--- src/rtl/sam_pkg.sv ---
// Shared types and constants for the symbol sequencing path into the associative memory.
package sam_pkg;

    localparam int unsigned CNT_W     = 16;
    localparam logic [15:0] LFSR_TAPS = 16'hB400;

    typedef enum logic [1:0] {
        IDLE   = 2'd0,
        TRAIN  = 2'd1,
        RECALL = 2'd2,
        DONE   = 2'd3
    } seq_state_t;

endpackage

--- src/rtl/noise_lfsr.sv ---
// 16-bit right-shifting Galois LFSR selecting which symbol bit is flipped during RECALL.
module noise_lfsr
    import sam_pkg::*;
(
    input  logic        clk,
    input  logic        rstb,
    input  logic        load,
    input  logic [15:0] seed,
    input  logic        advance,
    output logic [15:0] value
);

    logic [15:0] value_q;
    logic [15:0] value_d;

    always_comb begin
        value_d = value_q;
        if (load) begin
            value_d = seed;
        end else if (advance) begin
            value_d = {1'b0, value_q[15:1]} ^ (value_q[0] ? LFSR_TAPS : '0);
        end
    end

    always_ff @(posedge clk) begin
        if (!rstb) begin
            value_q <= seed;
        end else begin
            value_q <= value_d;
        end
    end

    assign value = value_q;

endmodule

--- src/rtl/symbol_sequence_controller.sv ---
// Runs one TRAIN/RECALL episode per start pulse, presenting generator symbols to the memory
// through a valid/ready output register that holds stable under backpressure.
module symbol_sequence_controller
    import sam_pkg::*;
#(
    parameter int unsigned SYM_W      = 8,
    parameter int unsigned TRAIN_LEN  = 16,
    parameter int unsigned RECALL_LEN = 16,
    parameter bit          NOISE_EN   = 1'b1,
    parameter logic [15:0] LFSR_SEED  = 16'hACE1
) (
    input  logic             clk,
    input  logic             rstb,
    input  logic             start,
    input  logic             abort,
    input  logic [SYM_W-1:0] sym_in,
    output logic             out_valid,
    input  logic             out_ready,
    output logic [SYM_W-1:0] out_symbol,
    output logic [SYM_W-1:0] out_target,
    output logic             out_mode,
    output logic             busy,
    output logic             done,
    output logic [CNT_W-1:0] xfer_cnt
);

    localparam int unsigned      IDX_W       = $clog2(SYM_W);
    localparam logic [CNT_W-1:0] TRAIN_LAST  = CNT_W'(TRAIN_LEN - 1);
    localparam logic [CNT_W-1:0] RECALL_LAST = (RECALL_LEN == 0) ? '0 : CNT_W'(RECALL_LEN - 1);

    seq_state_t       state_q, state_d;
    logic             out_valid_q, out_valid_d;
    logic [SYM_W-1:0] out_symbol_q, out_symbol_d;
    logic [SYM_W-1:0] out_target_q, out_target_d;
    logic             out_mode_q, out_mode_d;
    logic             busy_q, busy_d;
    logic             done_q, done_d;
    logic [CNT_W-1:0] xfer_cnt_q, xfer_cnt_d;

    logic             lfsr_load;
    logic             lfsr_adv;
    logic [15:0]      lfsr_value;
    logic [IDX_W-1:0] noise_idx;
    logic [SYM_W-1:0] noise_mask;
    logic             xfer;

    noise_lfsr u_noise_lfsr (
        .clk     (clk),
        .rstb    (rstb),
        .load    (lfsr_load),
        .seed    (LFSR_SEED),
        .advance (lfsr_adv),
        .value   (lfsr_value)
    );

    assign xfer       = out_valid_q & out_ready;
    assign noise_idx  = IDX_W'(lfsr_value & 16'(SYM_W - 1));
    assign noise_mask = NOISE_EN ? (SYM_W'(1) << noise_idx) : '0;

    always_comb begin
        state_d      = state_q;
        out_valid_d  = out_valid_q;
        out_symbol_d = out_symbol_q;
        out_target_d = out_target_q;
        out_mode_d   = out_mode_q;
        xfer_cnt_d   = xfer_cnt_q;
        lfsr_load    = 1'b0;
        lfsr_adv     = 1'b0;

        case (state_q)
            IDLE: begin
                if (start) begin
                    state_d      = TRAIN;
                    out_valid_d  = 1'b1;
                    out_symbol_d = sym_in;
                    out_target_d = sym_in;
                    out_mode_d   = 1'b0;
                    xfer_cnt_d   = '0;
                    lfsr_load    = 1'b1;
                end
            end
            TRAIN: begin
                if (xfer) begin
                    if (xfer_cnt_q != TRAIN_LAST) begin
                        xfer_cnt_d   = xfer_cnt_q + CNT_W'(1);
                        out_symbol_d = sym_in;
                        out_target_d = sym_in;
                    end else if (RECALL_LEN != 0) begin
                        // First RECALL symbol loads on the same edge so the stream has no bubble.
                        state_d      = RECALL;
                        xfer_cnt_d   = '0;
                        out_mode_d   = 1'b1;
                        out_target_d = sym_in;
                        out_symbol_d = sym_in ^ noise_mask;
                        lfsr_adv     = 1'b1;
                    end else begin
                        state_d     = DONE;
                        out_valid_d = 1'b0;
                        xfer_cnt_d  = xfer_cnt_q + CNT_W'(1);
                    end
                end
            end
            RECALL: begin
                if (xfer) begin
                    xfer_cnt_d = xfer_cnt_q + CNT_W'(1);
                    if (xfer_cnt_q == RECALL_LAST) begin
                        state_d     = DONE;
                        out_valid_d = 1'b0;
                    end else begin
                        out_target_d = sym_in;
                        out_symbol_d = sym_in ^ noise_mask;
                        lfsr_adv     = 1'b1;
                    end
                end
            end
            default: begin
                state_d = IDLE;
            end
        endcase

        // A coincident transfer is still accepted downstream, but abort owns the next state.
        if (abort && (state_q == TRAIN || state_q == RECALL)) begin
            state_d     = IDLE;
            out_valid_d = 1'b0;
            xfer_cnt_d  = '0;
        end

        busy_d = (state_d == TRAIN) || (state_d == RECALL);
        done_d = (state_d == DONE);
    end

    always_ff @(posedge clk) begin
        if (!rstb) begin
            state_q      <= IDLE;
            out_valid_q  <= 1'b0;
            out_symbol_q <= '0;
            out_target_q <= '0;
            out_mode_q   <= 1'b0;
            busy_q       <= 1'b0;
            done_q       <= 1'b0;
            xfer_cnt_q   <= '0;
        end else begin
            state_q      <= state_d;
            out_valid_q  <= out_valid_d;
            out_symbol_q <= out_symbol_d;
            out_target_q <= out_target_d;
            out_mode_q   <= out_mode_d;
            busy_q       <= busy_d;
            done_q       <= done_d;
            xfer_cnt_q   <= xfer_cnt_d;
        end
    end

    assign out_valid  = out_valid_q;
    assign out_symbol = out_symbol_q;
    assign out_target = out_target_q;
    assign out_mode   = out_mode_q;
    assign busy       = busy_q;
    assign done       = done_q;
    assign xfer_cnt   = xfer_cnt_q;

endmodule

--- config.mk ---
export PLATFORM = asap7
export DESIGN_NAME = symbol_sequence_controller
export DESIGN_NICKNAME = d
export VERILOG_FILES = /design/src/rtl/sam_pkg.sv /design/src/rtl/noise_lfsr.sv /design/src/rtl/symbol_sequence_controller.sv
export SDC_FILE = /design/constraint.sdc
export NUM_CORES = 1
export LEC_CHECK = 0
export BUFFER_PORTS_ARGS = -buffer_cell BUFx2_ASAP7_75t_R
export CAP_MARGIN = 20
export CELL_PAD_IN_SITES_DETAIL_PLACEMENT = 2
export CELL_PAD_IN_SITES_GLOBAL_PLACEMENT = 2
export CORE_MARGIN = 1
export CORE_UTILIZATION = 36
export CORNER = BC
export CTS_CLUSTER_SIZE = 8
export DETAILED_ROUTE_END_ITERATION = 7
export PLACE_DENSITY = 0.8
export SETUP_SLACK_MARGIN = 2.0
export SYNTH_ARGS = -nofsm -noshare
export SYNTH_HDL_FRONTEND = slang
export SYNTH_SLANG_ARGS = --single-unit
--- constraint.sdc ---
# times in ps, capacitances in fF
create_clock -name clk -period 280 [get_ports clk]
set_input_delay 84 -clock clk [delete_from_list [all_inputs] [get_ports clk]]
set_output_delay 84 -clock clk [all_outputs]
set_load 10 [all_outputs]
--- asap7_excerpts/config.mk ---
# Excerpt of asap7/config.mk
# A value set with ?= is a default, which the design's own settings replace.
export DONT_USE_CELLS          = *x1p*_ASAP7* *xp*_ASAP7*
export DONT_USE_CELLS          += SDF* ICG*
export IO_PLACER_H             ?= M4
export IO_PLACER_V             ?= M5
export MIN_ROUTING_LAYER       ?= M2
export MIN_CLK_ROUTING_LAYER   ?= M4
export MAX_ROUTING_LAYER       ?= M7
--- asap7_excerpts/tech.lef ---
# Excerpt of asap7/lef/asap7_tech_1x_201209.lef
LAYER M2
  TYPE ROUTING ;
  DIRECTION HORIZONTAL ;
  WIDTH 0.018 ;
  PITCH 0.045 0.036 ;
END M2
LAYER M3
  TYPE ROUTING ;
  DIRECTION VERTICAL ;
  PITCH 0.036 ;
  WIDTH 0.018 ;
END M3
LAYER M4
  TYPE ROUTING ;
  DIRECTION HORIZONTAL ;
  PITCH 0.048 ;
  WIDTH 0.024 ;
END M4
LAYER M5
  TYPE ROUTING ;
  DIRECTION VERTICAL ;
  PITCH 0.048 ;
  WIDTH 0.024 ;
END M5
LAYER M6
  TYPE ROUTING ;
  DIRECTION HORIZONTAL ;
  PITCH 0.064 ;
  WIDTH 0.032 ;
END M6
LAYER M7
  TYPE ROUTING ;
  DIRECTION VERTICAL ;
  PITCH 0.064 ;
  WIDTH 0.032 ;
  TYPE ROUTING ;
  DIRECTION VERTICAL ;
END M7
# Excerpt of asap7/lef/asap7sc7p5t_28_R_1x_220121a.lef
SITE asap7sc7p5t
  CLASS CORE ;
  SIZE 0.054 BY 0.270 ;
END asap7sc7p5t
--- asap7_excerpts/setRC.tcl ---
# Excerpt of asap7/setRC.tcl
# kohm/um and fF/um, for estimates until the routed wires are extracted.
set_layer_rc -layer M2 -resistance 4.62311E-02 -capacitance 1.84542E-01
set_layer_rc -layer M3 -resistance 3.63251E-02 -capacitance 1.53955E-01
set_layer_rc -layer M4 -resistance 2.03083E-02 -capacitance 1.89434E-01
set_layer_rc -layer M5 -resistance 1.93005E-02 -capacitance 1.71593E-01
set_layer_rc -layer M6 -resistance 1.18619E-02 -capacitance 1.76146E-01
set_layer_rc -layer M7 -resistance 1.25311E-02 -capacitance 1.47030E-01
set_wire_rc -signal -resistance 3.23151E-02 -capacitance 1.73323E-01
set_wire_rc -clock -resistance 5.13971E-02 -capacitance 1.44549E-01
--- asap7_excerpts/cells.lib ---
/* An excerpt, not the whole library; the values are those that the flow read. Cells: for some kinds
   of gate, the type with the most total area after synthesis of the first run. It also covers part
   of the worst setup path after synthesis of the first run. Delay tables are given for some arcs of
   that path, cut to the rows and columns near its slews and loads. Where several tables fit an
   arc's edges, the slowest sets its delay; tables that set no delay on this path are left out.
   Further tables are examples, with their first few index points only. All files have the units and
   conditions of the first. Other cells, attributes and tables are omitted. */
/* asap7/lib/NLDM/asap7sc7p5t_INVBUF_RVT_FF_nldm_220122.lib.gz */
library (asap7sc7p5t_INVBUF_RVT_FF_nldm_211120) {
  delay_model : table_lookup;
  capacitive_load_unit (1,ff);
  leakage_power_unit : "1pW";
  time_unit : "1ps";
  voltage_unit : "1V";
  nom_temperature : 0;
  nom_voltage : 0.77;
  operating_conditions (PVT_0P77V_0C) {
    process : 1;
    temperature : 0;
    voltage : 0.77;
  }
  lu_table_template (delay_template_7x7_x1) {
    variable_1 : input_net_transition;
    variable_2 : total_output_net_capacitance;
  }
  cell (BUFx2_ASAP7_75t_R) {
    area : 0.0729;
    pin (Y) {
      direction : output;
      function : "A";
      timing () {
        related_pin : "A";
        timing_sense : positive_unate;
        timing_type : combinational;
        cell_fall (delay_template_7x7_x1) {
          index_1 ("20, 40");
          index_2 ("5.76, 11.52");
          values ( \
            "24.1683, 31.066", \
            "29.1814, 36.1697" \
          );
        }
      }
    }
    pin (A) {
      direction : input;
      capacitance : 0.577042;
      rise_capacitance : 0.577042;
      fall_capacitance : 0.576706;
    }
  }
}
/* asap7/lib/NLDM/asap7sc7p5t_OA_RVT_FF_nldm_211120.lib.gz */
library (asap7sc7p5t_OA_RVT_FF_nldm_211120) {
  lu_table_template (delay_template_7x7_x1) {
    variable_1 : input_net_transition;
    variable_2 : total_output_net_capacitance;
  }
  power_lut_template (power_template_7x7_x1) {
    variable_1 : input_transition_time;
    variable_2 : total_output_net_capacitance;
  }
  cell (OA211x2_ASAP7_75t_R) {
    area : 0.11664;
    leakage_power () {
      value : 109.87;
    }
    pin (Y) {
      direction : output;
      function : "(A1 * B * C) + (A2 * B * C)";
      timing () {
        related_pin : "B";
        timing_sense : positive_unate;
        timing_type : combinational;
        when : "(A1 * !A2 * C)";
        cell_rise (delay_template_7x7_x1) {
          index_1 ("10, 20");
          index_2 ("1.44, 2.88");
          values ( \
            "21.0047, 23.8775", \
            "23.1398, 26.0131" \
          );
        }
      }
      internal_power () {
        related_pin : "C";
        when : "(!A1 * A2 * B)";
        rise_power (power_template_7x7_x1) {
          index_1 ("5, 10, 20");
          index_2 ("1.44, 2.88, 5.76");
          values ( \
            "0.241871, 0.248194, 0.257926", \
            "0.239628, 0.245737, 0.255553", \
            "0.236844, 0.242005, 0.245015" \
          );
        }
      }
    }
    pin (A1) {
      direction : input;
      capacitance : 0.541166;
      rise_capacitance : 0.536639;
      fall_capacitance : 0.541166;
    }
    pin (A2) {
      direction : input;
      capacitance : 0.570419;
      rise_capacitance : 0.570067;
      fall_capacitance : 0.570419;
    }
    pin (B) {
      direction : input;
      capacitance : 0.437017;
      rise_capacitance : 0.437017;
      fall_capacitance : 0.430291;
    }
    pin (C) {
      direction : input;
      capacitance : 0.447261;
      rise_capacitance : 0.447261;
      fall_capacitance : 0.439142;
    }
  }
  cell (OAI22x1_ASAP7_75t_R) {
    area : 0.1458;
    pin (Y) {
      direction : output;
      function : "(!A1 * !A2) + (!B1 * !B2)";
      timing () {
        related_pin : "B1";
        timing_sense : negative_unate;
        timing_type : combinational;
        when : "(A1 * !A2 * !B2)";
        cell_fall (delay_template_7x7_x1) {
          index_1 ("5, 10, 20");
          index_2 ("5.76, 11.52");
          values ( \
            "17.6394, 29.1255", \
            "18.6677, 30.1556", \
            "20.7056, 32.1841" \
          );
        }
      }
    }
    pin (A1) {
      direction : input;
      capacitance : 1.19764;
      rise_capacitance : 1.18129;
      fall_capacitance : 1.19764;
    }
    pin (A2) {
      direction : input;
      capacitance : 1.33519;
      rise_capacitance : 1.33519;
      fall_capacitance : 1.33423;
    }
    pin (B1) {
      direction : input;
      capacitance : 1.10439;
      rise_capacitance : 1.10301;
      fall_capacitance : 1.10439;
    }
    pin (B2) {
      direction : input;
      capacitance : 1.24926;
      rise_capacitance : 1.24926;
      fall_capacitance : 1.23281;
    }
  }
}
/* asap7/lib/NLDM/asap7sc7p5t_SIMPLE_RVT_FF_nldm_211120.lib.gz */
library (asap7sc7p5t_SIMPLE_RVT_FF_nldm_250407) {
  lu_table_template (delay_template_7x7) {
    variable_1 : input_net_transition;
    variable_2 : total_output_net_capacitance;
  }
  cell (AND2x2_ASAP7_75t_R) {
    area : 0.08748;
    pin (Y) {
      direction : output;
      function : "(A * B)";
      timing () {
        related_pin : "B";
        timing_sense : positive_unate;
        timing_type : combinational;
        cell_rise (delay_template_7x7) {
          index_1 ("5, 10");
          index_2 ("1.44, 2.88, 5.76");
          values ( \
            "14.5526, 17.064, 21.3821", \
            "16.0074, 18.5079, 22.8394" \
          );
        }
      }
    }
    pin (A) {
      direction : input;
      capacitance : 0.565527;
      rise_capacitance : 0.565527;
      fall_capacitance : 0.554236;
    }
    pin (B) {
      direction : input;
      capacitance : 0.577011;
      rise_capacitance : 0.576139;
      fall_capacitance : 0.577011;
    }
  }
  cell (AND3x1_ASAP7_75t_R) {
    area : 0.08748;
    cell_leakage_power : 64.4823;
    leakage_power () {
      value : 64.4823;
    }
    pin (Y) {
      direction : output;
      function : "(A * B * C)";
    }
    pin (A) {
      direction : input;
      capacitance : 0.653322;
      rise_capacitance : 0.652422;
      fall_capacitance : 0.653322;
    }
    pin (B) {
      direction : input;
      capacitance : 0.612447;
      rise_capacitance : 0.612447;
      fall_capacitance : 0.601276;
    }
    pin (C) {
      direction : input;
      capacitance : 0.645417;
      rise_capacitance : 0.645417;
      fall_capacitance : 0.633478;
    }
  }
  cell (NAND2x1_ASAP7_75t_R) {
    area : 0.08748;
    pin (Y) {
      direction : output;
      function : "(!A) + (!B)";
      timing () {
        related_pin : "B";
        timing_sense : negative_unate;
        timing_type : combinational;
        cell_rise (delay_template_7x7) {
          index_1 ("10, 20");
          index_2 ("0.72, 1.44");
          values ( \
            "7.80387, 9.91639", \
            "10.0462, 12.84" \
          );
        }
      }
    }
    pin (A) {
      direction : input;
      capacitance : 1.07898;
      rise_capacitance : 1.07898;
      fall_capacitance : 1.04531;
    }
    pin (B) {
      direction : input;
      capacitance : 1.08055;
      rise_capacitance : 1.07894;
      fall_capacitance : 1.08055;
    }
  }
  cell (OR2x2_ASAP7_75t_R) {
    area : 0.08748;
    pin (Y) {
      direction : output;
      function : "(A) + (B)";
      timing () {
        related_pin : "B";
        timing_sense : positive_unate;
        timing_type : combinational;
        cell_rise (delay_template_7x7) {
          index_1 ("5, 10");
          index_2 ("1.44, 2.88");
          values ( \
            "13.5232, 15.8733", \
            "15.043, 17.3886" \
          );
        }
      }
    }
    pin (A) {
      direction : input;
      capacitance : 0.574119;
      rise_capacitance : 0.561511;
      fall_capacitance : 0.574119;
    }
    pin (B) {
      direction : input;
      capacitance : 0.572042;
      rise_capacitance : 0.572042;
      fall_capacitance : 0.571471;
    }
  }
}
/* asap7/lib/NLDM/asap7sc7p5t_SEQ_RVT_FF_nldm_220123.lib */
library (asap7sc7p5t_SEQ_RVT_FF_nldm_220123) {
  power_lut_template (passive_power_template_7x1) {
    variable_1 : input_transition_time;
  }
  cell (DFFHQNx1_ASAP7_75t_R) {
    area : 0.2916;
    leakage_power () {
      value : 150.698;
    }
    pin (QN) {
      direction : output;
      function : "IQN";
    }
    pin (CLK) {
      direction : input;
      capacitance : 0.52201;
      rise_capacitance : 0.517449;
      fall_capacitance : 0.52201;
      internal_power () {
        when : "(!D * !QN)";
        fall_power (passive_power_template_7x1) {
          index_1 ("5, 10, 20");
          values ( \
            "0.729938, 0.724046, 0.718802" \
          );
        }
      }
    }
    pin (D) {
      direction : input;
      capacitance : 0.62135;
      rise_capacitance : 0.62135;
      fall_capacitance : 0.619256;
    }
    ff (IQN,IQNN) {
      clocked_on : "CLK";
      next_state : "!D";
    }
  }
}
* Cells and area after synthesis of the first run, for the excerpt's cell types
Cells by type:
- DFFHQNx1 | number 54, total area 15.746 sq um
- OA211x2 | number 27, total area 3.149 sq um
- AND3x1 | number 32, total area 2.799 sq um
- NAND2x1 | number 25, total area 2.187 sq um
- AND2x2 | number 15, total area 1.312 sq um
- BUFx2 | number 11, total area 0.802 sq um
- OR2x2 | number 7, total area 0.612 sq um
- OAI22x1 | number 1, total area 0.146 sq um
- other types (24) | number 136, total area 12.203 sq um
- all cells | number 308, total area 38.958 sq um

* Cell delays on the worst setup path before layout of the first run
OpenSTA, ideal clock, no wires.
Launch: path type input to register, arrival at the input port 84.0 ps
Arc by arc:
- AND2x2 | pins B->Y, edge in and out rise->rise, input transition 0.0 ps, fanout 2, output load 1.20 fF, arc delay 12.7 ps, arrival at the output 96.7 ps
- OR2x2 | pins B->Y, edge in and out rise->rise, input transition 8.4 ps, fanout 1, output load 1.10 fF, arc delay 14.0 ps, arrival at the output 110.7 ps
- OAI22x1 | pins B1->Y, edge in and out rise->fall, input transition 7.2 ps, fanout 9, output load 5.85 fF, arc delay 18.3 ps, arrival at the output 128.9 ps
- BUFx2 | pins A->Y, edge in and out fall->fall, input transition 33.0 ps, fanout 10, output load 7.77 fF, arc delay 29.9 ps, arrival at the output 158.8 ps
- OR5x1 | pins D->Y, edge in and out fall->fall, input transition 22.7 ps, fanout 2, output load 1.68 fF, arc delay 38.0 ps, arrival at the output 196.8 ps
- NAND2x1 | pins B->Y, edge in and out fall->rise, input transition 16.7 ps, fanout 1, output load 0.44 fF, arc delay 8.3 ps, arrival at the output 205.1 ps
- OA211x2 | pins B->Y, edge in and out rise->rise, input transition 12.3 ps, fanout 1, output load 0.62 fF, arc delay 19.9 ps, arrival at the output 225.0 ps
End of the path: data arrival time 225.0 ps, required time 264.8 ps, slack 39.8 ps

==> results of run 1 <==
==> registers in the layout (all words and copies together) (netlist names), 2 cells and up <==
signal              flops
out_symbol              8
out_target              8
state_q                 2
u_noise_lfsr.value     16
xfer_cnt               16
==> path summary, 6_finish.rpt <==
path	from	endpoint	slack (ps)
setup reg to reg	xfer_cnt[7]	out_symbol[5]	33
hold reg to reg	out_mode	out_mode	48
setup / recovery	xfer_cnt[7]	out_symbol[5]	33
hold / removal	out_mode	out_mode	48
==> cell type report <==
class | instances | area (um2) | share of cell area [%]
multi-input cells | 193 | 20.0 | 44.4
flip-flops and latches | 54 | 15.7 | 34.9
repair buffers | 52 | 3.91 | 8.66
well taps | 76 | 2.22 | 4.91
inverters | 47 | 2.07 | 4.59
clock buffers | 7 | 0.831 | 1.84
clock inverters | 1 | 0.321 | 0.711
==> placed cells by master, fill, tap and decap left out, types with 2 or more instances in the layout <==
cell	netlist	layout
AND3x1_ASAP7_75t_R	32	32
OR3x2_ASAP7_75t_R	4	4
NAND2x1_ASAP7_75t_R	25	25
AND4x1_ASAP7_75t_R	8	8
AO21x1_ASAP7_75t_R	6	6
OA21x2_ASAP7_75t_R	5	5
OR4x1_ASAP7_75t_R	4	4
INVx1_ASAP7_75t_R	46	46
OR5x1_ASAP7_75t_R	3	3
AOI211x1_ASAP7_75t_R	2	2
AND2x2_ASAP7_75t_R	15	15
OA211x2_ASAP7_75t_R	27	27
AO221x1_ASAP7_75t_R	4	4
OR3x1_ASAP7_75t_R	5	5
OAI21x1_ASAP7_75t_R	5	5
XOR2x2_ASAP7_75t_R	2	2
AO22x1_ASAP7_75t_R	2	2
AND5x1_ASAP7_75t_R	3	3
BUFx3_ASAP7_75t_R	2	3
NOR2x1_ASAP7_75t_R	19	19
DFFHQNx1_ASAP7_75t_R	54	54
XNOR2x2_ASAP7_75t_R	9	9
BUFx12_ASAP7_75t_R	0	2
OR2x2_ASAP7_75t_R	7	7
BUFx2_ASAP7_75t_R	11	53
==> per-layer routing <==
metal  track usage, %  routed length, um  vias up
M3               12.2                354       79
M2               14.9                329     1449
M5               2.31                 29        0
M7                  0                  0        -
M1                  -                  -     1129
M4               2.13                 53       31
M6                  0                  0        0
==> worst max-delay path, stage by stage (launching register included) <==
cell                  delay [ps]
DFFHQNx1_ASAP7_75t_R          58
AND4x1_ASAP7_75t_R            34
AND3x1_ASAP7_75t_R            31
AOI211x1_ASAP7_75t_R          24
OA21x2_ASAP7_75t_R            39
AND3x1_ASAP7_75t_R            29
AO221x1_ASAP7_75t_R           24
==> where the power goes <==
part	switching (uW)	total (uW)	leakage [uW]	internal [uW]
clock	101	179	0.000768	77.7
sequential	7.70	313	0.00850	305
combinational	76.6	118	0.0189	41.5
==> metrics by stage <==
| step | setup slack (ps) | cell area (um2) | std cells | hold WS, ps | power (uW) |
|---|---|---|---|---|---|
| floorplan | 39.8 | 39.0 | 308 | 47.4 | 418 |
| global route | 22.1 | 45.1 | 430 | 49.9 | 627 |
| CTS | 33.8 | 45.1 | 430 | 48.4 | 615 |
| detailed placement | 26.0 | 44.0 | 422 | 45.9 | 442 |
| finish | 33.3 | 45.1 | 430 | 48.0 | 609 |
| global placement | 26.8 | 44.0 | 422 | 46.5 | 442 |
==> logic make-up after synthesis <==
kind of cell	Yosys count	share of synthesized area, %
XOR/XNOR	12	4.98
flip-flops	54	40.4
AO/OA/AOI/OAI	52	15.7
buffers and inverters	61	8.20
AND/OR/NAND/NOR	129	30.7
==> results.sh, run 1 <==
export IMPL_result_of_the_run="finished clean"
export IMPL_ant_nets=0
export IMPL_remaining_drc_errors=0
export IMPL_final_min_clock_period_ps=247
export IMPL_slew_limit_headroom_pct=72.8
export IMPL_cts_root_buffer="BUFx2_ASAP7_75t_R"
export IMPL_tritoncts_clock_tree="built"
export IMPL_postSynth_topFlopCell="DFFHQNx1_ASAP7_75t_R"
export IMPL_detail_route_wirelength_um=766
export IMPL_synthesis_area_per_instance_um2=0.126
export IMPL_timing_max_cap_violations=0
export IMPL_leakagePower_uw=0.0282
export IMPL_post_cts_setup_buffers=0
export IMPL_syn_area_um2=39.0
export IMPL_worst_setup_hold_path_clk_slew_ps=39
export IMPL_syn_nets=321
export IMPL_cp_end_kind="flop"
export IMPL_timing_critical_path_from_type="flop"
export IMPL_rsz0062_at_grt="no"
export IMPL_port_buffer_count=48
export IMPL_synth_yosys_warnings=1
export IMPL_worst_ep_required_time_ps=325
export IMPL_insertion_delay_ps=46
export IMPL_path_class="flop to flop"
export IMPL_synth_top_area_share_pct=40.4
export IMPL_postSynthCellCount=308
export IMPL_viasPerCell=6.25
export IMPL_globalRouteOverflowTotal=0
export IMPL_finish_net_count=366
export IMPL_post_synth_top_area_cell="DFFHQNx1_ASAP7_75t_R"
export IMPL_fp_coreArea_um2=106
export IMPL_maxClockFrequency_mhz=4050
export IMPL_cts_buffers_inserted=5
export IMPL_cp_arrival_ps=291
export IMPL_place_congestion=0.515
export IMPL_avgRoutedWirePerCell_um=1.78
export IMPL_drt_first_pass_iters=4
export IMPL_fp_dieW_um=12.4
export IMPL_first_global_vias=2774
export IMPL_worst_r2r_cell_count=6
export IMPL_holdCritPathClass="flop to flop"
export IMPL_floorplan_die_area_um2=154
export IMPL_synth_top_cells_by_count="DFFHQNx1_ASAP7_75t_R, INVx1_ASAP7_75t_R, AND3x1_ASAP7_75t_R"
export IMPL_die_height_um=12.4
export IMPL_finalMaxSlewViolations=0
export IMPL_num_fill_cells=699
export IMPL_synth_area_leaders="DFFHQNx1_ASAP7_75t_R, OA211x2_ASAP7_75t_R, AND3x1_ASAP7_75t_R"
export IMPL_area_delta_synth_final_pct=15.8
export IMPL_ir_worst_vdd_uv=4100
export IMPL_cts_htree_levels=2
export IMPL_synth_async_sr_flop_share_pct=0
export IMPL_placement_rows=38
export IMPL_initial_cell_density_of_the_core_pct=36.6
export IMPL_grt_start_max_net_pins=23
export IMPL_post_cts_resized_instances=0
export IMPL_postCtsHoldBufs=0
export IMPL_buffer_levels_on_the_longest_clock_path=2
export IMPL_number_of_antenna_cells_inserted=0
export IMPL_fin_crit_sh_pct=88.1
export IMPL_hold_path_depth=2
export IMPL_timing_final_hold_violations=0
export IMPL_synth_most_common_cell="DFFHQNx1_ASAP7_75t_R"
export IMPL_timing_worst_slew_pin_value_ps=87.0
export IMPL_numClockSinks=54
export IMPL_setup_tns_final_ps=0
export IMPL_drive_gt1_share_pct=37.6
export IMPL_synth_seq_cells=54
export IMPL_dr_total_vias=2688
export IMPL_drt_iter0_markers=56
export IMPL_synth_distinct_cells=32
export IMPL_maximum_fanout_count_along_the_critical_path=20
export IMPL_report_final_setup_viol=0
export IMPL_power_density_mw_per_mm2=13500
export IMPL_fin_skew_ps=5.28
export IMPL_finish_utilization_pct=42.4
export IMPL_synth_seq_area_share_pct=40.4
export IMPL_floorplan_io_pins=49
export IMPL_grt_usage_pct=6.42
export IMPL_grt_pass1_wl_um=1290
export IMPL_dp_final_hpwl_um=567
Power figures use the tool's default switching activity.
==> run 2: changes to the inputs <==
--- a/config.mk
+++ b/config.mk
@@ -14,7 +14,7 @@
 export CORNER = BC
 export CTS_CLUSTER_SIZE = 8
 export DETAILED_ROUTE_END_ITERATION = 7
-export PLACE_DENSITY = 0.8
+export PLACE_DENSITY = 0.82
 export SETUP_SLACK_MARGIN = 2.0
 export SYNTH_ARGS = -nofsm -noshare
 export SYNTH_HDL_FRONTEND = slang
==> run 2 against run 1 <==
Effect of this change: maximum frequency rose by 0.62%; first-iteration DRC count rose by 29%; via count rose by 0.63%; sequential cell count did not move; clock skew fell by 0.70 ps; wire length rose by 3.1%; clock power fell by 28%; largest power group unchanged.
==> results.sh, run 2 (same netlist as run 1, synthesis figures left out) <==
export IMPL_grt_usage_pct=6.53
export IMPL_floorplan_io_pins=49
export IMPL_m4_routed_length_um=42
export IMPL_num_fill_cells=691
export IMPL_stdcell_count=430
export IMPL_cts_htree_levels=2
export IMPL_cts_buffers_inserted=5
export IMPL_mostFrequentLayoutCell="DFFHQNx1_ASAP7_75t_R"
export IMPL_finish_utilization_pct=41.9
export IMPL_final_seq_area_um2=15.7
export IMPL_initial_cell_density_of_the_core_pct=36.6
export IMPL_timing_worst_slew_pin_value_ps=84.4
export IMPL_placement_rows=38
export IMPL_floorplan_die_area_um2=154
export IMPL_pwr_share_comb_pct=21.2
export IMPL_timing_max_cap_violations=0
export IMPL_worst_setup_hold_path_clk_slew_ps=35
export IMPL_power_density_mw_per_mm2=12600
export IMPL_first_global_vias=2807
export IMPL_postLayoutSetupSlackWorst_ps=34.8
export IMPL_dr_total_vias=2705
export IMPL_fin_crit_sh_pct=87.6
export IMPL_detail_route_wirelength_um=790
export IMPL_viasPerCell=6.29
export IMPL_timing_final_hold_violations=0
export IMPL_fin_skew_ps=4.59
export IMPL_fp_coreArea_um2=106
export IMPL_dp_final_hpwl_um=595
export IMPL_result_of_the_run="finished clean"
export IMPL_remaining_drc_errors=0
export IMPL_holdCritPathClass="flop to flop"
export IMPL_number_of_antenna_cells_inserted=0
export IMPL_intPower_uw=382
export IMPL_timing_critical_path_from_type="flop"
export IMPL_maximum_fanout_count_along_the_critical_path=20
export IMPL_hold_start="u_noise_lfsr.value[7]"
export IMPL_drt_first_pass_iters=4
export IMPL_fp_dieW_um=12.4
export IMPL_avgRoutedWirePerCell_um=1.84
export IMPL_cp_arrival_ps=279
export IMPL_sequential_group_share_of_total_power_pct=55.8
export IMPL_dr_wl_m3_um=379
export IMPL_area_delta_synth_final_pct=14.3
export IMPL_path_class="flop to flop"
export IMPL_postCtsHoldBufs=0
export IMPL_cts_root_buffer="BUFx2_ASAP7_75t_R"
export IMPL_globalRouteOverflowTotal=0
export IMPL_setup_tns_final_ps=0
export IMPL_numClockSinks=54
export IMPL_ant_nets=0
export IMPL_swShare_pct=31.9
export IMPL_maxClockFrequency_mhz=4080
export IMPL_port_buffer_count=48
export IMPL_place_congestion=0.515
export IMPL_post_cts_setup_buffers=0
export IMPL_die_height_um=12.4
export IMPL_drt_iter0_markers=72
export IMPL_post_cts_resized_instances=0
export IMPL_place_ws_ps=25.4
export IMPL_crit_start="xfer_cnt[7]"
export IMPL_finalMaxSlewViolations=0
export IMPL_reg2reg_from="xfer_cnt[7]"
export IMPL_place_inst=423
export IMPL_total_area_of_multi_input_combinational_cells_um2=20.0
export IMPL_grt_start_max_net_pins=21
export IMPL_ir_worst_vdd_uv=3980
export IMPL_grt_pass1_wl_um=1310
export IMPL_buffer_levels_on_the_longest_clock_path=2
export IMPL_detail_route_wirelength_m2_um=336
export IMPL_slew_limit_headroom_pct=73.6
export IMPL_drive_gt1_share_pct=37.6
export IMPL_final_min_clock_period_ps=245
export IMPL_leakagePower_uw=0.0278
export IMPL_worst_ep_required_time_ps=314
export IMPL_clock_power_share_pct=23.0
export IMPL_finish_net_count=367
export IMPL_tritoncts_clock_tree="built"
export IMPL_switching_power_uw=179
export IMPL_rsz0062_at_grt="no"
export IMPL_layout_cells_most_common_list="DFFHQNx1_ASAP7_75t_R, BUFx2_ASAP7_75t_R, INVx1_ASAP7_75t_R, AND3x1_ASAP7_75t_R, OA211x2_ASAP7_75t_R"
export IMPL_cp_end_kind="flop"
export IMPL_report_final_setup_viol=0
export IMPL_insertion_delay_ps=44
## run 2: cell count changes in the layout (fill, tap and decap cells not counted)
cell / before / now
BUFx4f_ASAP7_75t_R: 0 / 1
INVx3_ASAP7_75t_R: 0 / 1
CKINVDCx5p33_ASAP7_75t_R: 1 / 0
BUFx12_ASAP7_75t_R: 2 / 0
BUFx6f_ASAP7_75t_R: 1 / 0
BUFx3_ASAP7_75t_R: 3 / 5
## run 2: routing by layer
metal	vias up	GRT usage, %	part of all wire, %
M7	-	0	0
M6	0	0	0
M5	0	2.20	3.9
M4	32	2.16	5.3
M3	81	13.0	48
M2	1462	14.6	43
M1	1130	-	-
## run 2: worst paths after layout
path	endpoint	slack [ps]	cells past startpoint
max	out_symbol[7]	35	6
min	u_noise_lfsr.value[6]	50	2
max reg2reg	out_symbol[7]	35	6
min reg2reg	u_noise_lfsr.value[6]	50	2
## run 2: per-stage QoR
stage	instance area (um2)	power, uW	hold WS [ps]
after detailed placement	44.0	443	48.4
after global routing	44.5	578	52.9
after floorplan	39.0	418	47.4
final	44.5	560	49.6
after global placement	44.0	442	46.4
after CTS	44.5	565	50.2
## run 2: layout make-up
class | count | area share (%)
clock inverters | 1 | 0.164
multi-input cells | 193 | 44.9
well taps | 76 | 4.98
clock buffers | 6 | 1.08
repair buffers | 53 | 8.84
inverters | 47 | 4.65
flip-flops and latches | 54 | 35.4
## run 2: critical path: stages, from the launching register on
cell and delay, ps:
DFFHQNx1_ASAP7_75t_R 57, AND4x1_ASAP7_75t_R 33, AND3x1_ASAP7_75t_R 31, AND2x2_ASAP7_75t_R 19
OA21x2_ASAP7_75t_R 37, AND3x1_ASAP7_75t_R 31, AO221x1_ASAP7_75t_R 24
## run 2: power by group through the flow
stage / clock network, uW / registers, uW / logic, uW
floorplan: 0 / 322 / 96.4
global placement: 0 / 323 / 118
detailed placement: 0 / 324 / 120
CTS: 132 / 313 / 120
global route: 141 / 314 / 124
finish: 129 / 312 / 118
==> run 3: changes to the inputs <==
--- a/config.mk
+++ b/config.mk
@@ -5,16 +5,17 @@
 export SDC_FILE = /design/constraint.sdc
 export NUM_CORES = 1
 export LEC_CHECK = 0
+export ABC_AREA = 1
 export BUFFER_PORTS_ARGS = -buffer_cell BUFx2_ASAP7_75t_R
 export CAP_MARGIN = 20
 export CELL_PAD_IN_SITES_DETAIL_PLACEMENT = 2
 export CELL_PAD_IN_SITES_GLOBAL_PLACEMENT = 2
 export CORE_MARGIN = 1
-export CORE_UTILIZATION = 36
+export CORE_UTILIZATION = 37
 export CORNER = BC
 export CTS_CLUSTER_SIZE = 8
 export DETAILED_ROUTE_END_ITERATION = 7
-export PLACE_DENSITY = 0.82
+export PLACE_DENSITY = 0.83
 export SETUP_SLACK_MARGIN = 2.0
 export SYNTH_ARGS = -nofsm -noshare
 export SYNTH_HDL_FRONTEND = slang
==> run 3 against run 2 <==
Effect of this change: non-clock buffer count rose by 7; synthesized cell count up 28%; critical path depth decreased by 4; die area increased by 16%; sequential share of layout area down 6.3 points; final cell count increased by 23%; via count up 16%; cell area is 22% higher; largest cell class unchanged; highest routed layer unchanged.
==> results.sh, run 3 <==
export IMPL_synth_async_sr_flop_share_pct=0
export IMPL_slew_limit_headroom_pct=76.6
export IMPL_worst_ep_required_time_ps=196
export IMPL_buffer_levels_on_the_longest_clock_path=2
export IMPL_finish_net_count=461
export IMPL_cts_htree_levels=2
export IMPL_dp_final_hpwl_um=733
export IMPL_number_of_antenna_cells_inserted=0
export IMPL_dr_wl_m3_um=476
export IMPL_synth_top_area_share_pct=33.1
export IMPL_detail_route_wirelength_m2_um=356
export IMPL_cp_end_kind="output port"
export IMPL_area_delta_synth_final_pct=13.9
export IMPL_post_synth_top_area_cell="DFFHQNx1_ASAP7_75t_R"
export IMPL_remaining_drc_errors=0
export IMPL_power_density_mw_per_mm2=11300
export IMPL_leakagePower_uw=0.0318
export IMPL_fin_crit_sh_pct=86.8
export IMPL_viasPerCell=5.91
export IMPL_num_fill_cells=838
export IMPL_ant_nets=0
export IMPL_fp_coreArea_um2=125
export IMPL_timing_final_hold_violations=0
export IMPL_grt_pass1_wl_um=1510
export IMPL_grt_usage_pct=6.57
export IMPL_die_height_um=13.3
export IMPL_synth_top_cells_by_count="INVx1_ASAP7_75t_R, DFFHQNx1_ASAP7_75t_R, NAND2x1_ASAP7_75t_R"
export IMPL_floorplan_io_pins=49
export IMPL_insertion_delay_ps=45
export IMPL_synth_yosys_warnings=1
export IMPL_rsz0062_at_grt="no"
export IMPL_port_buffer_count=48
export IMPL_synth_seq_area_share_pct=33.1
export IMPL_drt_iter0_markers=41
export IMPL_mostFrequentLayoutCell="INVx1_ASAP7_75t_R"
export IMPL_timing_critical_path_from_type="flop"
export IMPL_timing_worst_slew_pin_value_ps=74.8
export IMPL_drt_first_pass_iters=3
export IMPL_synth_xor_area_share_pct=1.35
export IMPL_synth_seq_cells=54
export IMPL_cp_cell_sequence="INVx1 -> BUFx2"
export IMPL_complex_gate_fraction_of_the_synthesized_area_pct=20.1
export IMPL_synth_adder_area_share_pct=0
export IMPL_grt_start_max_net_pins=25
export IMPL_family_with_the_most_delay_on_the_worst_path="flip-flops"
export IMPL_critical_path_slowest_cell="DFFHQNx1_ASAP7_75t_R"
export IMPL_synth_area_leaders="DFFHQNx1_ASAP7_75t_R, AOI21x1_ASAP7_75t_R, NAND2x1_ASAP7_75t_R"
export IMPL_synth_distinct_cells=27
export IMPL_place_inst=523
export IMPL_postSynth_topFlopCell="DFFHQNx1_ASAP7_75t_R"
export IMPL_crit_buf_inv=2
export IMPL_report_final_setup_viol=0
export IMPL_first_global_vias=3274
export IMPL_holdCritPathClass="flop to flop"
export IMPL_tritoncts_clock_tree="built"
export IMPL_final_min_clock_period_ps=243
export IMPL_setup_tns_final_ps=0
export IMPL_drive_gt1_share_pct=24.9
export IMPL_path_class="flop to output port"
export IMPL_result_of_the_run="finished clean"
export IMPL_syn_area_um2=47.6
export IMPL_stdcell_count=531
export IMPL_placement_rows=41
export IMPL_synthesis_area_per_instance_um2=0.121
export IMPL_avgRoutedWirePerCell_um=1.71
export IMPL_postCtsHoldBufs=0
export IMPL_post_cts_resized_instances=0
export IMPL_cts_root_buffer="BUFx4_ASAP7_75t_R"
export IMPL_crit_path_max_incr_delay_ps=62
export IMPL_postSynthCellCount=394
export IMPL_numClockSinks=54
export IMPL_fin_skew_ps=2.93
export IMPL_maxClockFrequency_mhz=4120
export IMPL_syn_nets=407
export IMPL_globalRouteOverflowTotal=0
export IMPL_post_cts_setup_buffers=0
export IMPL_detail_route_wirelength_um=906
export IMPL_m4_routed_length_um=35
export IMPL_place_congestion=0.509
export IMPL_synth_most_common_cell="INVx1_ASAP7_75t_R"
export IMPL_worst_setup_hold_path_clk_slew_ps=22
export IMPL_finalMaxSlewViolations=0
export IMPL_ir_worst_vdd_uv=5010
export IMPL_maximum_fanout_count_along_the_critical_path=6
export IMPL_dr_total_vias=3139
export IMPL_largest_family_of_logic_cells_by_synthesized_area="simple AND/OR/NAND/NOR gates"
export IMPL_cp_arrival_ps=159
export IMPL_fp_dieW_um=13.3
export IMPL_initial_cell_density_of_the_core_pct=38.1
export IMPL_floorplan_die_area_um2=178
export IMPL_cts_buffers_inserted=5
export IMPL_dr_max_layer_used="M5"
export IMPL_layout_cells_most_common_list="INVx1_ASAP7_75t_R, DFFHQNx1_ASAP7_75t_R, NAND2x1_ASAP7_75t_R, BUFx2_ASAP7_75t_R, AOI21x1_ASAP7_75t_R"
export IMPL_timing_max_cap_violations=0
export IMPL_synthSimpleGateAreaFrac_pct=34.6
-- run 3: changes by cell type in the layout (fill, tap and decap cells not counted), moves of 9 or more --
cell                 before  now
NOR2x2_ASAP7_75t_R        0   11
XNOR2x2_ASAP7_75t_R       9    0
AOI21x1_ASAP7_75t_R       0   39
AND3x1_ASAP7_75t_R       32   19
OAI21x1_ASAP7_75t_R       5   26
OA211x2_ASAP7_75t_R      27    0
NOR2x1_ASAP7_75t_R       19   37
INVx1_ASAP7_75t_R        46   79
NAND3x1_ASAP7_75t_R       0   11
NAND2x1_ASAP7_75t_R      25   52
-- run 3: metal layers --
metal  GRT usage [%]  vias up
M1                 -     1318
M2              13.4     1697
M3              14.2       78
M4              2.08       46
M5              2.13        0
M6                 0        0
M7                 0        -
-- run 3: worst register-to-register path: stages (launching register included) --
cell	delay (ps)
DFFHQNx1_ASAP7_75t_R	55
NAND2x1_ASAP7_75t_R	25
NOR2x1_ASAP7_75t_R	14
NAND2x1_ASAP7_75t_R	15
NOR2x2_ASAP7_75t_R	19
NOR3x2_ASAP7_75t_R	30
NOR2x2_ASAP7_75t_R	15
BUFx6f_ASAP7_75t_R	23
OR2x2_ASAP7_75t_R	30
NAND2x2_ASAP7_75t_R	7
-- run 3: kinds of logic (layout without fill, tap and decap cells) --
logic type | after synthesis | count (layout)
DFF | 54 | 54
buffers and inverters | 97 | 152
AOI/OAI and AO/OA | 79 | 79
and+or+nand+nor | 160 | 160
xor gates and xnor gates | 4 | 4
-- run 3: where the power goes --
| part | leakage [uW] | internal (uW) | switching (uW) | total [uW] |
|---|---|---|---|---|
| Clock | 0.000739 | 80.4 | 95.0 | 175 |
| Combinational | 0.0225 | 37.0 | 91.1 | 128 |
| Sequential | 0.00851 | 301 | 7.37 | 309 |
-- run 3: area by class of cell --
type | instances | area, um2 | area share, %
timing repair buffer | 60 | 4.72 | 8.71
tap | 82 | 2.39 | 4.41
multi-input combinational | 243 | 26.7 | 49.2
clock buffer | 8 | 0.933 | 1.72
inverter | 84 | 3.75 | 6.91
sequential | 54 | 15.7 | 29.0
-- run 3: worst paths after layout --
kind,from,slack (ps),end,cells after the start
worst max-delay path,xfer_cnt[8],37,xfer_cnt[8],2
worst min-delay path,out_target[1],41,out_target[1],1
worst max register to register,xfer_cnt[9],39,u_noise_lfsr.value[7],9
worst min register to register,out_target[1],41,out_target[1],1
-- run 3: metrics by stage --
step / utilization [%] / power (uW) / hold WS, ps / setup slack [ps] / area [um2]
CTS: 43.4 / 618 / 41.2 / 36.5 / 54.2
floorplan: - / 424 / 39.1 / 41.3 / 47.6
detailed placement: 42.6 / 450 / 40.4 / 26.8 / 53.3
global placement: 42.6 / 448 / 40.4 / 30.5 / 53.3
global route: 43.4 / 631 / 42.7 / 30.7 / 54.2
finish: 43.4 / 612 / 40.6 / 37.1 / 54.2
